`config.mk`:
```
export PLATFORM = asap7
export DESIGN_NAME = gpio_input
export DESIGN_NICKNAME = d
export VERILOG_FILES = /design/src/rtl/gpio_pkg.sv /design/src/rtl/key_debouncer.sv /design/src/rtl/gpio_input.sv
export SDC_FILE = /design/constraint.sdc
export NUM_CORES = 1
export LEC_CHECK = 0
export BUFFER_PORTS_ARGS = -buffer_cell BUFx2_ASAP7_75t_R
export CORE_MARGIN = 1
export CORE_UTILIZATION = 40
export CORNER = TC
export DETAILED_ROUTE_END_ITERATION = 16
export GPL_ROUTABILITY_DRIVEN = 1
export PLACE_DENSITY = 0.61
export SLEW_MARGIN = 20
export SYNTH_ARGS = -nofsm -noshare
export SYNTH_HDL_FRONTEND = slang
export SYNTH_SLANG_ARGS = --single-unit
```
`constraint.sdc`:
```
# times in ps, capacitances in fF
create_clock -name clk -period 380 [get_ports clk]
set_input_delay 57 -clock clk [delete_from_list [all_inputs] [get_ports clk]]
set_output_delay 57 -clock clk [all_outputs]
set_load 2 [all_outputs]
```
`src/rtl/gpio_pkg.sv`:
```
// gpio_pkg: GPIO register offsets shared by the input and output sides
package gpio_pkg;
  localparam logic [11:0] GPIO_SW_VAL  = 12'h024;
  localparam logic [11:0] GPIO_KEY_VAL = 12'h028;
  localparam logic [11:0] GPIO_KEY_PND = 12'h02C;
  localparam logic [11:0] GPIO_IRQ_MSK = 12'h030;
endpackage

```
`src/rtl/key_debouncer.sv`:
```
// key_debouncer: accepts a key level change only after DEBOUNCE_CYCLES stable cycles
module key_debouncer #(
  parameter int DEBOUNCE_CYCLES = 500000
) (
  input  logic clk,
  input  logic rst,
  input  logic raw_n,
  output logic level,
  output logic rise
);
  localparam int CW = DEBOUNCE_CYCLES > 1 ? $clog2(DEBOUNCE_CYCLES) : 1;
  logic [CW-1:0] cnt_q, cnt_d;
  logic db_q, db_d, pressed, done;
  always_comb begin
    pressed = ~raw_n;
    done    = (pressed != db_q) && (cnt_q == CW'(DEBOUNCE_CYCLES - 1));
    cnt_d   = (pressed == db_q || done) ? '0 : cnt_q + 1'b1;
    db_d    = done ? pressed : db_q;
  end
  always_ff @(posedge clk) begin
    if (rst) begin
      cnt_q <= '0;
      db_q  <= 1'b0;
    end else begin
      cnt_q <= cnt_d;
      db_q  <= db_d;
    end
  end
  assign level = db_q;
  assign rise  = done & ~db_q;
endmodule

```
`src/rtl/gpio_input.sv`:
```
// gpio_input: synchronised switches, debounced keys, W1C key-press pending bits and masked IRQ
module gpio_input
  import gpio_pkg::*;
#(
  parameter int NUM_SW          = 10,
  parameter int NUM_KEYS        = 4,
  parameter int DEBOUNCE_CYCLES = 500000
) (
  input  logic                clk,
  input  logic                rst,
  input  logic                CS,
  input  logic                REN,
  input  logic                WEN,
  input  logic [11:0]         Addr,
  input  logic [31:0]         DataIn,
  input  logic [NUM_SW-1:0]   SW,
  input  logic [NUM_KEYS-1:0] KEY,
  output logic [31:0]         DataOut,
  output logic                IRQ
);
  logic [NUM_SW-1:0]   sw_s1_q, sw_s2_q;
  logic [NUM_KEYS-1:0] key_s1_q, key_s2_q, db, rise;
  logic [NUM_KEYS-1:0] pend_q, pend_d, mask_q, mask_d, clr;
  logic [31:0]         dout_q, dout_d, rdata;
  logic                irq_q, irq_d, rd, wr;
  logic                unused_data;
  assign unused_data = ^DataIn[31:NUM_KEYS];
  for (genvar i = 0; i < NUM_KEYS; i++) begin : g_key
    key_debouncer #(.DEBOUNCE_CYCLES(DEBOUNCE_CYCLES)) u_db (
      .clk   (clk),
      .rst   (rst),
      .raw_n (key_s2_q[i]),
      .level (db[i]),
      .rise  (rise[i])
    );
  end
  always_comb begin
    rd     = CS & REN;
    wr     = CS & WEN;
    clr    = (wr && Addr == GPIO_KEY_PND) ? DataIn[NUM_KEYS-1:0] : '0;
    pend_d = (pend_q & ~clr) | rise;
    mask_d = (wr && Addr == GPIO_IRQ_MSK) ? DataIn[NUM_KEYS-1:0] : mask_q;
    rdata  = Addr == GPIO_SW_VAL  ? 32'(sw_s2_q) :
             Addr == GPIO_KEY_VAL ? 32'(db)      :
             Addr == GPIO_KEY_PND ? 32'(pend_q)  :
             Addr == GPIO_IRQ_MSK ? 32'(mask_q)  : '0;
    dout_d = rd ? rdata : dout_q;
    irq_d  = |(pend_q & mask_q);
  end
  always_ff @(posedge clk) begin
    if (rst) begin
      sw_s1_q  <= '0;
      sw_s2_q  <= '0;
      key_s1_q <= '1;
      key_s2_q <= '1;
      pend_q   <= '0;
      mask_q   <= '0;
      dout_q   <= '0;
      irq_q    <= 1'b0;
    end else begin
      sw_s1_q  <= SW;
      sw_s2_q  <= sw_s1_q;
      key_s1_q <= KEY;
      key_s2_q <= key_s1_q;
      pend_q   <= pend_d;
      mask_q   <= mask_d;
      dout_q   <= dout_d;
      irq_q    <= irq_d;
    end
  end
  assign DataOut = dout_q;
  assign IRQ     = irq_q;
endmodule

```
`asap7_excerpts/config.mk`:
```
# Excerpt of asap7/config.mk
# The design's config.mk overrides what is set with ?=.
export DONT_USE_CELLS          = *x1p*_ASAP7* *xp*_ASAP7*
export DONT_USE_CELLS          += SDF* ICG*
export MIN_ROUTING_LAYER       ?= M2
export MIN_CLK_ROUTING_LAYER   ?= M4
export MAX_ROUTING_LAYER       ?= M7
```
`asap7_excerpts/tech.lef`:
```
# Excerpt of asap7/lef/asap7_tech_1x_201209.lef
LAYER M1
  TYPE ROUTING ;
  DIRECTION VERTICAL ;
  PITCH 0.036 ;
  WIDTH 0.018 ;
END M1
LAYER M2
  TYPE ROUTING ;
  DIRECTION HORIZONTAL ;
  WIDTH 0.018 ;
  PITCH 0.045 0.036 ;
END M2
LAYER M3
  TYPE ROUTING ;
  DIRECTION VERTICAL ;
  PITCH 0.036 ;
  WIDTH 0.018 ;
END M3
LAYER M4
  TYPE ROUTING ;
  DIRECTION HORIZONTAL ;
  PITCH 0.048 ;
  WIDTH 0.024 ;
END M4
LAYER M5
  TYPE ROUTING ;
  DIRECTION VERTICAL ;
  PITCH 0.048 ;
  WIDTH 0.024 ;
END M5
LAYER M6
  TYPE ROUTING ;
  DIRECTION HORIZONTAL ;
  PITCH 0.064 ;
  WIDTH 0.032 ;
END M6
LAYER M7
  TYPE ROUTING ;
  DIRECTION VERTICAL ;
  PITCH 0.064 ;
  WIDTH 0.032 ;
  TYPE ROUTING ;
  DIRECTION VERTICAL ;
END M7
# Excerpt of asap7/lef/asap7sc7p5t_28_R_1x_220121a.lef
SITE asap7sc7p5t
  CLASS CORE ;
  SIZE 0.054 BY 0.270 ;
END asap7sc7p5t
```
`asap7_excerpts/setRC.tcl`:
```
# Excerpt of asap7/setRC.tcl
# kohm/um and fF/um, for estimates until the routed wires are extracted.
set_layer_rc -layer M2 -resistance 4.62311E-02 -capacitance 1.84542E-01
set_layer_rc -layer M3 -resistance 3.63251E-02 -capacitance 1.53955E-01
set_layer_rc -layer M4 -resistance 2.03083E-02 -capacitance 1.89434E-01
set_layer_rc -layer M5 -resistance 1.93005E-02 -capacitance 1.71593E-01
set_layer_rc -layer M6 -resistance 1.18619E-02 -capacitance 1.76146E-01
set_layer_rc -layer M7 -resistance 1.25311E-02 -capacitance 1.47030E-01
set_wire_rc -signal -resistance 3.23151E-02 -capacitance 1.73323E-01
set_wire_rc -clock -resistance 5.13971E-02 -capacitance 1.44549E-01
```
`asap7_excerpts/cells.lib`:
```
/* Excerpt of the cell library that the flow read, with its values unchanged. Cells: for some kinds
   of gate, the type with the most instances after synthesis of the first run. It also covers part
   of the worst setup path after synthesis of the first run. Some of that path's arcs have their
   delay table, with only the index points near the path's slews and loads. Of an arc's conditions,
   only those that set its delay on the path are kept. All files have the units and conditions of
   the first. Everything else is left out. */
/* asap7/lib/NLDM/asap7sc7p5t_SEQ_RVT_TT_nldm_220123.lib */
library (asap7sc7p5t_SEQ_RVT_TT_nldm_220123) {
  delay_model : table_lookup;
  capacitive_load_unit (1,ff);
  leakage_power_unit : "1pW";
  time_unit : "1ps";
  voltage_unit : "1V";
  input_threshold_pct_fall : 50;
  input_threshold_pct_rise : 50;
  nom_temperature : 25;
  nom_voltage : 0.7;
  output_threshold_pct_fall : 50;
  output_threshold_pct_rise : 50;
  slew_lower_threshold_pct_fall : 10;
  slew_lower_threshold_pct_rise : 10;
  slew_upper_threshold_pct_fall : 90;
  slew_upper_threshold_pct_rise : 90;
  operating_conditions (PVT_0P7V_25C) {
    process : 1;
    temperature : 25;
    voltage : 0.7;
  }
  lu_table_template (delay_template_7x7) {
    variable_1 : input_net_transition;
    variable_2 : total_output_net_capacitance;
  }
  cell (DFFHQNx1_ASAP7_75t_R) {
    area : 0.2916;
    leakage_power () {
      value : 229.737;
    }
    pin (QN) {
      direction : output;
      function : "IQN";
      timing () {
        related_pin : "CLK";
        timing_sense : non_unate;
        timing_type : rising_edge;
        cell_fall (delay_template_7x7) {
          index_1 ("5, 10, 20");
          index_2 ("2.88, 5.76");
          values ( \
            "58.9449, 71.3712", \
            "60.6831, 73.1098", \
            "63.9543, 76.3841" \
          );
        }
      }
    }
    pin (CLK) {
      direction : input;
      capacitance : 0.474736;
    }
    pin (D) {
      direction : input;
      capacitance : 0.558822;
    }
    ff (IQN,IQNN) {
      clocked_on : "CLK";
      next_state : "!D";
    }
  }
}
/* asap7/lib/NLDM/asap7sc7p5t_SIMPLE_RVT_TT_nldm_211120.lib.gz */
library (asap7sc7p5t_SIMPLE_RVT_TT_nldm_211120) {
  lu_table_template (delay_template_7x7_x1) {
    variable_1 : input_net_transition;
    variable_2 : total_output_net_capacitance;
  }
  cell (AND2x4_ASAP7_75t_R) {
    area : 0.1458;
    pin (Y) {
      direction : output;
      function : "(A * B)";
      timing () {
        related_pin : "B";
        timing_sense : positive_unate;
        timing_type : combinational;
        cell_rise (delay_template_7x7_x1) {
          index_1 ("10, 20, 40");
          index_2 ("2.88, 5.76");
          values ( \
            "20.1789, 23.7591", \
            "23.3771, 26.9482", \
            "28.2726, 31.9331" \
          );
        }
      }
    }
    pin (A) {
      direction : input;
      capacitance : 1.02282;
    }
    pin (B) {
      direction : input;
      capacitance : 0.986417;
    }
  }
  cell (AND3x1_ASAP7_75t_R) {
    area : 0.08748;
    leakage_power () {
      value : 100.76;
    }
    pin (Y) {
      direction : output;
      function : "(A * B * C)";
    }
    pin (A) {
      direction : input;
      capacitance : 0.589755;
    }
    pin (B) {
      direction : input;
      capacitance : 0.553015;
    }
    pin (C) {
      direction : input;
      capacitance : 0.55229;
    }
  }
  cell (NAND2x1_ASAP7_75t_R) {
    area : 0.08748;
    leakage_power () {
      value : 91.2355;
    }
    pin (Y) {
      direction : output;
      function : "(!A) + (!B)";
    }
    pin (A) {
      direction : input;
      capacitance : 0.990183;
    }
    pin (B) {
      direction : input;
      capacitance : 0.990331;
    }
  }
  cell (OR3x1_ASAP7_75t_R) {
    area : 0.08748;
    leakage_power () {
      value : 98.7865;
    }
    pin (Y) {
      direction : output;
      function : "(A) + (B) + (C)";
    }
    pin (A) {
      direction : input;
      capacitance : 0.591509;
    }
    pin (B) {
      direction : input;
      capacitance : 0.553062;
    }
    pin (C) {
      direction : input;
      capacitance : 0.553348;
    }
  }
  cell (OR5x1_ASAP7_75t_R) {
    area : 0.11664;
    pin (Y) {
      direction : output;
      function : "(A) + (B) + (C) + (D) + (E)";
      timing () {
        related_pin : "E";
        timing_sense : positive_unate;
        timing_type : combinational;
        cell_fall (delay_template_7x7_x1) {
          index_1 ("5, 10, 20");
          index_2 ("0.72, 1.44");
          values ( \
            "45.4282, 49.9858", \
            "46.5301, 51.051", \
            "48.4148, 52.9409" \
          );
        }
      }
    }
    pin (A) {
      direction : input;
      capacitance : 0.516661;
    }
    pin (B) {
      direction : input;
      capacitance : 0.469667;
    }
    pin (C) {
      direction : input;
      capacitance : 0.468006;
    }
    pin (D) {
      direction : input;
      capacitance : 0.468636;
    }
    pin (E) {
      direction : input;
      capacitance : 0.505944;
    }
  }
  cell (XOR2x2_ASAP7_75t_R) {
    area : 0.16038;
    pin (Y) {
      direction : output;
      function : "(A * !B) + (!A * B)";
      timing () {
        related_pin : "B";
        timing_sense : negative_unate;
        timing_type : combinational;
        when : "A";
        cell_rise (delay_template_7x7_x1) {
          index_1 ("5, 10, 20");
          index_2 ("1.44, 2.88");
          values ( \
            "32.5345, 36.3248", \
            "34.2749, 38.0655", \
            "37.7394, 41.5295" \
          );
        }
      }
    }
    pin (A) {
      direction : input;
      capacitance : 0.920837;
    }
    pin (B) {
      direction : input;
      capacitance : 0.972031;
    }
  }
}
```
# == The excerpt's cells in the synthesized netlist of the first run ==
# synth_cells_by_type
cell,n,total_area_um2
DFFHQNx1,127,37.033
NAND2x1,67,5.861
AND3x1,66,5.774
OR3x1,40,3.499
XOR2x2,19,3.047
OR5x1,13,1.516
AND2x4,1,0.146
other types (18),244,21.608
all cells,577,78.484

# == Cell delays on the worst setup path before layout of the first run ==
# Ideal clock, no wire load.
# synth_path_start
path_type,flip-flop to flip-flop
launch_clk_at_ps,0.0
# synth_arcs
cell,arc,edges,in_slew_ps,fanout,load_cap_fF,cell_delay_ps,out_arrival_ps
DFFHQNx1,CLK to QN,rise to fall,0.0,5,3.59,60.3,60.3
OR5x1,A to Y,fall to fall,39.5,1,0.63,44.4,104.7
BUFx3,A to Y,fall to fall,15.6,7,4.68,24.9,129.6
OR5x1,E to Y,fall to fall,15.2,1,0.63,46.9,176.5
BUFx3,A to Y,fall to fall,15.7,8,5.09,25.5,202.1
OR4x1,D to Y,fall to fall,16.1,2,1.51,43.2,245.3
XOR2x2,B to Y,fall to rise,19.8,1,0.99,36.5,281.7
AND2x4,B to Y,rise to rise,10.9,1,0.56,17.6,299.3
# synth_path_end
t_arrival_ps,299.3
required_ps,365.1
path_slack_ps,65.8

==> results_dict.tcl, run 1 <==
set metrics [dict create \
    grt_pass1_wl_um 2050 \
    path_max_fanout 7 \
    diodes 0 \
    reg2regPathDepth 5 \
    crit_chain "OR4x1 -> OR4x1 -> OR5x1 -> XOR2x2 -> AND2x2" \
    ir_drop_mv 3.18 \
    seq_area_frac_synth_pct 47.2 \
    synth_warnings 1 \
    setup_ws_ps 53.0 \
    synth_seq_cells 127 \
    wl_um 1220 \
    vias 4860 \
    syn_to_final_growth_pct 16.6 \
    cts_tree "done" \
    min_to "pend_q[1]" \
    holdCritPathClass "in2reg" \
    tightest_slew_ps 156 \
    finClkSkew_ps 7.12 \
    yosys.area.top_type "DFFHQNx1" \
    drv_cap 0 \
    critPathMaxStageDelay_ps 68 \
    cts_root_buf "BUFx4" \
    fp-row-count 51 \
    synth_cell_type_count 25 \
    path_buf_inv 0 \
    cp.required_ps 449 \
    slew_headroom_pct 51.3 \
    overflow 0 \
    fin_crit_ps 327 \
    via_per_inst 6.44 \
    place_congestion 0.533 \
    synthCells 577 \
    worstSetupPathType "reg2reg" \
    port_buffers 45 \
    postCtsResizedCells 0 \
    worst_setup_path_start_kind "flop" \
    grt_pass1_vias 4731 \
    cts_buffer_depth 2 \
    ioPinCount 96 \
    synthTopCellsByArea "DFFHQNx1 47%, NAND2x1 7.5%, AND3x1 7.4%, OR3x1 4.5%, XOR2x2 3.9%" \
    core_area_um2 192 \
    worst_setup_path_end_kind "flop" \
    tns_ps 0 \
    drt_iter0_markers 72 \
    layout-drive-gt1-share_pct 28.6 \
    first_pass_iters 4 \
    hold_violations 0 \
    rsz0062_at_grt "false" \
    htree_levels 4 \
    hpwlAfterDp_um 883 \
    rr_startpoint "g_key[2].u_db.cnt_q[0]" \
    routedWlPerCell_um 1.62 \
    clkTransAtPathRegs_ps 16 \
    initial_core_util_pct 40.9 \
    outcome "finished clean" \
    p_per_area_nw_per_um2 9830 \
    synth_async_sr_flop_share_pct 0 \
    drtAntennaViolNets 0 \
    dpl_worst_slack_ps 52.0 \
    r2r_slack_ps 53 \
    die_x_um 16.0 \
    grt_max_degree 24 \
    avgSynthCellArea_um2 0.136 \
    nets 703 \
    timing.rr.end "g_key[2].u_db.cnt_q[16]" \
    arrival_ps 396 \
    fin_crit_sh_pct 86.0 \
    drc 0 \
    synth_area_um2 78.5 \
    hold_depth 3 \
    synthFlopType "DFFHQNx1" \
    cpMostUsedCell "OR4x1" \
    critPathTopFamily "simple AND/OR/NAND/NOR gates" \
    setup-violations-final 0 \
    dieArea_um2 256 \
    power_leakage_nw 79.5 \
    die_h_um 16.0 \
    cts_sinks 127 \
    synth_top_area_share_pct 47.2 \
    slew_viol_final 0 \
    numCtsBuffers 17 \
    track_usage_pct 6.00 \
    worst_hold_startpoint "DataIn[1]" \
    clock.fmax_ghz 3.06 \
    worst_path_max_delay_cell "DFFHQNx1" \
    clkLatencyLatePin_ps 85 \
]
sequential cells by signal (all words and copies together), names as in the netlist:
signal,count
DataOut,10
IRQ,1
g_key.u_db.cnt_q,76
g_key.u_db.level,4
key_s1_q,4
key_s2_q,4
mask_q,4
pend_q,4
sw_s1_q,10
sw_s2_q,10
metal layers:
| metal | track usage, % | vias to the layer above | wire, µm |
|---|---|---|---|
| M7 | 0 | - | 0 |
| M4 | 2.59 | 53 | 71 |
| M6 | 0 | 0 | 0 |
| M2 | 13.2 | 2572 | 517 |
| M1 | - | 2066 | - |
| M3 | 11.1 | 169 | 573 |
| M5 | 2.59 | 0 | 61 |
where the power goes:
group	switching, mW	leakage, nW	internal (mW)
registers	0.00274	28.0	0.401
clock network	0.201	8.49	0.263
logic	0.0177	43.1	0.0148
total	0.222	79.5	0.678
worst reg2reg max path: stages, from the launching register on:
cell and delay [ps]:
DFFHQNx1 68, OR4x1 60, OR4x1 62, OR5x1 65, XOR2x2 39, AND2x2 19
cell families after synthesis:
group	count (synthesis)	synth area share, %
simple gates	288	33.3
compound gates	64	9.47
xor+xnor	20	4.09
buf+inv	77	5.91
flops	127	47.2
other cells	1	0.0557
cells in the final DEF (no fill, tap or decap), types with 19 or more instances in the layout:
master    count
DFFHQNx1    127
NAND2x1      67
AND3x1       66
BUFx2        61
OR3x1        40
INVx1        36
OR2x2        32
OR4x1        29
AND2x2       24
TIELOx1      22
XOR2x2       19
per-stage QoR:
stage	cell area [µm²]	cells	power [mW]	hold slack, ps	utilization (%)
3_5_place_dp	82.9	707	0.446	46.0	43.2
5_1_grt	91.5	755	0.920	0.428	47.7
2_1_floorplan	79.4	598	0.441	45.7	-
6_report	91.5	755	0.900	4.67	47.7
3_3_place_gp	82.9	707	0.446	45.9	43.2
4_1_cts	91.4	753	0.905	0.740	47.6
synth_stat cells (all sizes together), types with 13 or more instances:
master  count
XOR2       19
INV        36
AND2       25
DFFHQN    127
BUF        41
NAND2      67
OR4        29
OR3        40
AO21       18
AND3       66
NOR2       15
OR5        13
OR2        32
worst max-delay path by stage:
stage / slack, ps / endpoint / from / cells after the start
finish: 53 / g_key[2].u_db.cnt_q[16] / g_key[2].u_db.cnt_q[0] / 5
global route: 43 / g_key[2].u_db.cnt_q[16] / g_key[2].u_db.cnt_q[0] / 5
CTS: 52 / g_key[2].u_db.cnt_q[16] / g_key[2].u_db.cnt_q[0] / 5
detailed placement: 52 / mask_q[3] / Addr[8] / 6
global placement: 53 / mask_q[3] / Addr[8] / 6
floorplan: 66 / g_key[0].u_db.cnt_q[15] / g_key[0].u_db.cnt_q[0] / 7
cell type report:
class / count / area, µm²
repair buffers: 64 / 4.71
tie cells: 22 / 0.962
well taps: 102 / 2.97
clock inverters: 13 / 3.27
flip-flops and latches: 127 / 37.0
clock buffers: 19 / 4.24
fillers: 949 / 100
inverters: 36 / 1.57
multi-input cells: 372 / 36.8
repair_timing:
item,4_1_cts,5_1_grt
endpoints found under the hold margin,14,3
setup buffers,0,0
hold buffers,14,2
(Power assumes the default switching activity.)
==> run 2, diff against run 1 <==
ABC_CLOCK_PERIOD_IN_PS = 335   (was default)
clock period = 335 ps   (was 380 ps; I/O delays follow)
==> run 2 against run 1 <==
Net effect: clock power grew 5.6%; power grew 9.9%; global-route usage grew 0.12 points; worst setup slack lost 31 ps; sequential cell count is the same; largest cell class unchanged; routed wire length grew 3.3%.
==> results_dict.tcl, run 2 (synthesis results as in run 1) <==
set metrics [dict create \
    worstSetupStartpoint "g_key[2].u_db.cnt_q[2]" \
    diodes 0 \
    worst_setup_path_start_kind "flop" \
    outcome "finished clean" \
    finalInstanceArea_um2 91.1 \
    place_congestion 0.535 \
    timing.rr.end "g_key[2].u_db.cnt_q[16]" \
    cts_tree "done" \
    die_h_um 16.0 \
    nets 724 \
    r2r_slack_ps 22 \
    first_pass_iters 2 \
    swShare_pct 21.1 \
    slew_viol_final 0 \
    rr_startpoint "g_key[2].u_db.cnt_q[2]" \
    tightest_slew_ps 79.3 \
    syn_to_final_growth_pct 16.0 \
    port_buffers 45 \
    layout-drive-gt1-share_pct 30.8 \
    tns_ps 0 \
    ir_drop_mv 3.86 \
    cp.depth 5 \
    track_usage_pct 6.11 \
    core_area_um2 192 \
    reg2regPathDepth 5 \
    arrival_ps 383 \
    initial_core_util_pct 40.9 \
    cpMostUsedCell "OR4x1" \
    seqPwrFrac_pct 46.4 \
    clkTransAtPathRegs_ps 15 \
    power_leakage_nw 81.5 \
    final_common_cell "DFFHQNx1" \
    via_per_inst 6.39 \
    clockPowerShare_pct 49.5 \
    fin_crit_sh_pct 93.4 \
    critPathMaxStageDelay_ps 64 \
    cp.required_ps 405 \
    ioPinCount 96 \
    top_register "g_key.u_db.cnt_q" \
    slew_headroom_pct 75.2 \
    vias 4956 \
    p_comb_share_pct 4.1 \
    fin_crit_ps 313 \
    worst_setup_path_end_kind "flop" \
    p_total_uw 989 \
    finClkSkew_ps 5.93 \
    grt_pass1_wl_um 2080 \
    cts_root_buf "BUFx4" \
    grt_pass1_vias 4861 \
    die_x_um 16.0 \
    grt_max_degree 21 \
    drt_iter0_markers 92 \
    crit_chain "OR4x1 -> OR4x1 -> OR5x1 -> XOR2x2 -> AND2x2" \
    overflow 0 \
    routedWlPerCell_um 1.63 \
    holdCritPathClass "in2reg" \
    place_area_um2 83.7 \
    path_max_fanout 7 \
    path_buf_inv 0 \
    largest_reg_flops 76 \
    hpwlAfterDp_um 921 \
    wl_um 1260 \
    setup-violations-final 0 \
    htree_levels 4 \
    clkLatencyLatePin_ps 83 \
    worstSetupPathType "reg2reg" \
    critPathTopFamily "simple AND/OR/NAND/NOR gates" \
    cts_buffer_depth 2 \
    worst_path_max_delay_cell "OR5x1" \
    numCtsBuffers 17 \
    power.internal_uw 780 \
    endpoint "g_key[2].u_db.cnt_q[16]" \
    drv_cap 0 \
    fin_cells 775 \
    p_per_area_nw_per_um2 10900 \
    clock.fmax_ghz 3.20 \
    fp-row-count 51 \
    cts_sinks 127 \
    drc 0 \
    p_switching_uw 209 \
    final_cell_mix "127 x DFFHQNx1, 74 x BUFx2, 67 x NAND2x1" \
    num-fill-cells 958 \
    drtAntennaViolNets 0 \
    dieArea_um2 256 \
    rsz0062_at_grt "false" \
    dp_cells 717 \
    hold_violations 0 \
]
[run 2: timing repair]
item / 4_1_cts / 5_1_grt
hold endpoints to repair: 18 / 10
gates resized for setup: 0 / 0
setup buffers: 0 / 0
hold buffers: 17 / 10
[run 2: power by group through the flow]
stage	Combinational (mW)	Clock (mW)	Sequential, mW
6_report	0.0402	0.490	0.459
3_3_place_gp	0.0344	0	0.472
5_1_grt	0.0425	0.510	0.458
3_5_place_dp	0.0347	0	0.472
2_1_floorplan	0.0283	0	0.472
4_1_cts	0.0383	0.495	0.459
[run 2: worst register-to-register path: cells and delay by family, from the launching register on]
kind | cells | stage delay, ps
and+or+nand+nor | 4 | 201
DFF | 1 | 61
xor gates and xnor gates | 1 | 40
[run 2: area by class of cell]
type                    count  area (µm²)  area share [%]
flip-flops and latches    127        37.0            40.7
multi-input cells         372        36.8            40.4
repair buffers             85        6.39            7.01
clock buffers              24        4.83            5.30
well taps                 102        2.97            3.27
inverters                  36        1.57            1.73
tie cells                  22       0.962            1.06
clock inverters             7       0.539           0.592
[run 2: how the worst min path moves through the flow]
| stage | slack (ps) | depth (start not counted) | end | startpoint |
|---|---|---|---|---|
| finish | 5 | 3 | sw_s1_q[0] | SW[0] |
| global route | 0.5 | 3 | sw_s1_q[0] | SW[0] |
| CTS | 0.2 | 3 | pend_q[2] | DataIn[2] |
| detailed placement | 46 | 1 | key_s2_q[0] | key_s1_q[0] |
| global placement | 46 | 1 | key_s2_q[0] | key_s1_q[0] |
| floorplan | 46 | 1 | key_s2_q[0] | key_s1_q[0] |
[run 2: routing by layer]
| layer | up-vias | routed length [µm] | global-route usage [%] |
|---|---|---|---|
| M1 | 2107 | - | - |
| M2 | 2632 | 528 | 13.3 |
| M3 | 149 | 598 | 11.7 |
| M4 | 66 | 68 | 2.33 |
| M5 | 2 | 68 | 2.61 |
| M6 | 0 | 0 | 0 |
| M7 | - | 0 | 0 |
[run 2: per-stage QoR]
| stage | hold slack (ps) | utilization, % | setup WS [ps] |
|---|---|---|---|
| 6_report | 4.92 | 47.5 | 22.1 |
| 5_1_grt | 0.523 | 47.5 | 13.8 |
| 4_1_cts | 0.204 | 47.1 | 22.6 |
| 3_5_place_dp | 45.9 | 43.6 | 20.3 |
| 3_3_place_gp | 45.9 | 43.6 | 23.0 |
| 2_1_floorplan | 45.7 | - | 20.8 |
==> run 3, diff against run 2 <==
CORE_ASPECT_RATIO = 0.6   (was default)
==> run 3 against run 2 <==
Net effect: count of clock-buffer cells in the layout rose by 1; cell count is 3.0% lower; sequential cell count did not move; via count up 2.3%; first-iteration DRC count down 6.5%; sequential power hardly changed; critical path type unchanged; worst setup slack got worse by 2.0 ps; register-to-register slack worse by 2 ps; utilization grew 0.86 points; routed wire length rose by 4.3%; sequential share of layout area is 0.32 points lower; non-clock buffer count grew 1.
==> results_dict.tcl, run 3 (synthesis results as in run 1) <==
set metrics [dict create \
    die_x_um 20.1 \
    worstSetupStartpoint "g_key[2].u_db.cnt_q[2]" \
    path_max_fanout 7 \
    track_usage_pct 6.30 \
    wl_um 1320 \
    grt_pass1_vias 4713 \
    htree_levels 4 \
    worstSetupPathType "reg2reg" \
    worst_setup_path_end_kind "flop" \
    port_buffers 45 \
    reg2regPathDepth 5 \
    overflow 0 \
    grt_pass1_wl_um 2140 \
    finClkSkew_ps 4.96 \
    top_register "g_key.u_db.cnt_q" \
    grt_max_degree 24 \
    cp.required_ps 404 \
    layout-drive-gt1-share_pct 30.9 \
    swShare_pct 20.0 \
    cpMostUsedCell "OR4x1" \
    postCtsResizedCells 0 \
    core_area_um2 190 \
    drv_cap 0 \
    place_congestion 0.531 \
    crit_chain "OR4x1 -> OR4x1 -> OR5x1 -> XOR2x2 -> AND2x2" \
    outcome "finished clean" \
    power_leakage_nw 84.0 \
    drc 0 \
    cts_root_buf "BUFx4" \
    via_per_inst 6.74 \
    rr_startpoint "g_key[2].u_db.cnt_q[2]" \
    finalInstanceArea_um2 91.8 \
    slew_viol_final 0 \
    p_comb_share_pct 3.7 \
    cts_buffer_depth 2 \
    whs_ps 7.05 \
    final_cell_mix "127 x DFFHQNx1, 73 x BUFx2, 67 x NAND2x1" \
    r2r_slack_ps 20 \
    drtAntennaViolNets 0 \
    tightest_slew_ps 161 \
    dieArea_um2 258 \
    final_common_cell "DFFHQNx1" \
    dpl_worst_slack_ps 21.6 \
    clkLatencyLatePin_ps 82 \
    place_area_um2 83.0 \
    drt_iter0_markers 86 \
    clock.fmax_ghz 3.18 \
    timing.rr.end "g_key[2].u_db.cnt_q[16]" \
    seqPwrFrac_pct 41.8 \
    fin_crit_ps 315 \
    worst_path_max_delay_cell "OR5x1" \
    routedWlPerCell_um 1.75 \
    setup_ws_ps 20.1 \
    largest_reg_flops 76 \
    hpwlAfterDp_um 945 \
    p_switching_uw 220 \
    p_per_area_nw_per_um2 12000 \
    setup-violations-final 0 \
    slew_headroom_pct 49.8 \
    hold_violations 0 \
    worst_setup_path_start_kind "flop" \
    initial_core_util_pct 41.3 \
    holdCritPathClass "in2reg" \
    nets 725 \
    first_pass_iters 2 \
    critPathMaxStageDelay_ps 63 \
    arrival_ps 384 \
    endpoint "g_key[2].u_db.cnt_q[16]" \
    cts_tree "done" \
    diodes 0 \
    clkTransAtPathRegs_ps 14 \
    vias 5072 \
    clockPowerShare_pct 54.5 \
    die_h_um 12.9 \
    cts_sinks 127 \
    power.internal_uw 878 \
    fin_crit_sh_pct 94.0 \
    rsz0062_at_grt "false" \
    ioPinCount 96 \
    ir_drop_mv 4.02 \
    tns_ps 0 \
    numCtsBuffers 17 \
    syn_to_final_growth_pct 16.9 \
    fp-row-count 39 \
]
## run 3: per-stage QoR
step | power (mW) | std cells | util [%]
after CTS | 1.10 | 742 | 47.9
after global routing | 1.12 | 752 | 48.3
after detailed placement | 0.507 | 693 | 43.7
after floorplan | 0.500 | 598 | -
after global placement | 0.507 | 693 | 43.7
final | 1.10 | 752 | 48.3
## run 3: layout make-up
cell class	instances	area, µm²
fillers	912	98.1
flip-flops and latches	127	37.0
clock inverters	6	0.539
inverters	36	1.57
repair buffers	86	6.46
well taps	78	2.27
clock buffers	25	6.17
multi-input cells	372	36.8
tie cells	22	0.962
## run 3: repair_timing
action                    CTS  global route
hold endpoints to repair   18            10
setup buffers               0             0
hold buffers               18            10
## run 3: power by group through the flow
stage          logic (mW)  registers (mW)  clock network (mW)
2_1_floorplan      0.0283           0.472                   0
3_3_place_gp       0.0349           0.472                   0
3_5_place_dp       0.0352           0.472                   0
4_1_cts            0.0390           0.459               0.603
5_1_grt            0.0435           0.458               0.619
6_report           0.0409           0.458               0.599
## run 3: worst max-delay path: cells and delay by family, from the launching register on
kind	cells	cell delay [ps]
xor+xnor	1	39
simple gates	4	199
flops	1	61
## run 3: metal layers
| layer | routed length [µm] | vias to the layer above | track usage, % |
|---|---|---|---|
| M6 | 0 | 0 | 0 |
| M3 | 558 | 211 | 11.0 |
| M4 | 78 | 73 | 2.01 |
| M2 | 612 | 2679 | 15.5 |
| M7 | 0 | - | 0 |
| M5 | 67 | 0 | 2.56 |
| M1 | - | 2109 | - |
## run 3: worst min-delay path by stage
stage,start,endpoint,slack (ps),depth (start not counted)
CTS,SW[8],sw_s1_q[8],0.6,3
detailed placement,key_s1_q[1],key_s2_q[1],46,1
finish,KEY[3],key_s1_q[3],7,3
global route,KEY[3],key_s1_q[3],2,3
global placement,key_s1_q[2],key_s2_q[2],46,1
floorplan,key_s1_q[0],key_s2_q[0],46,1
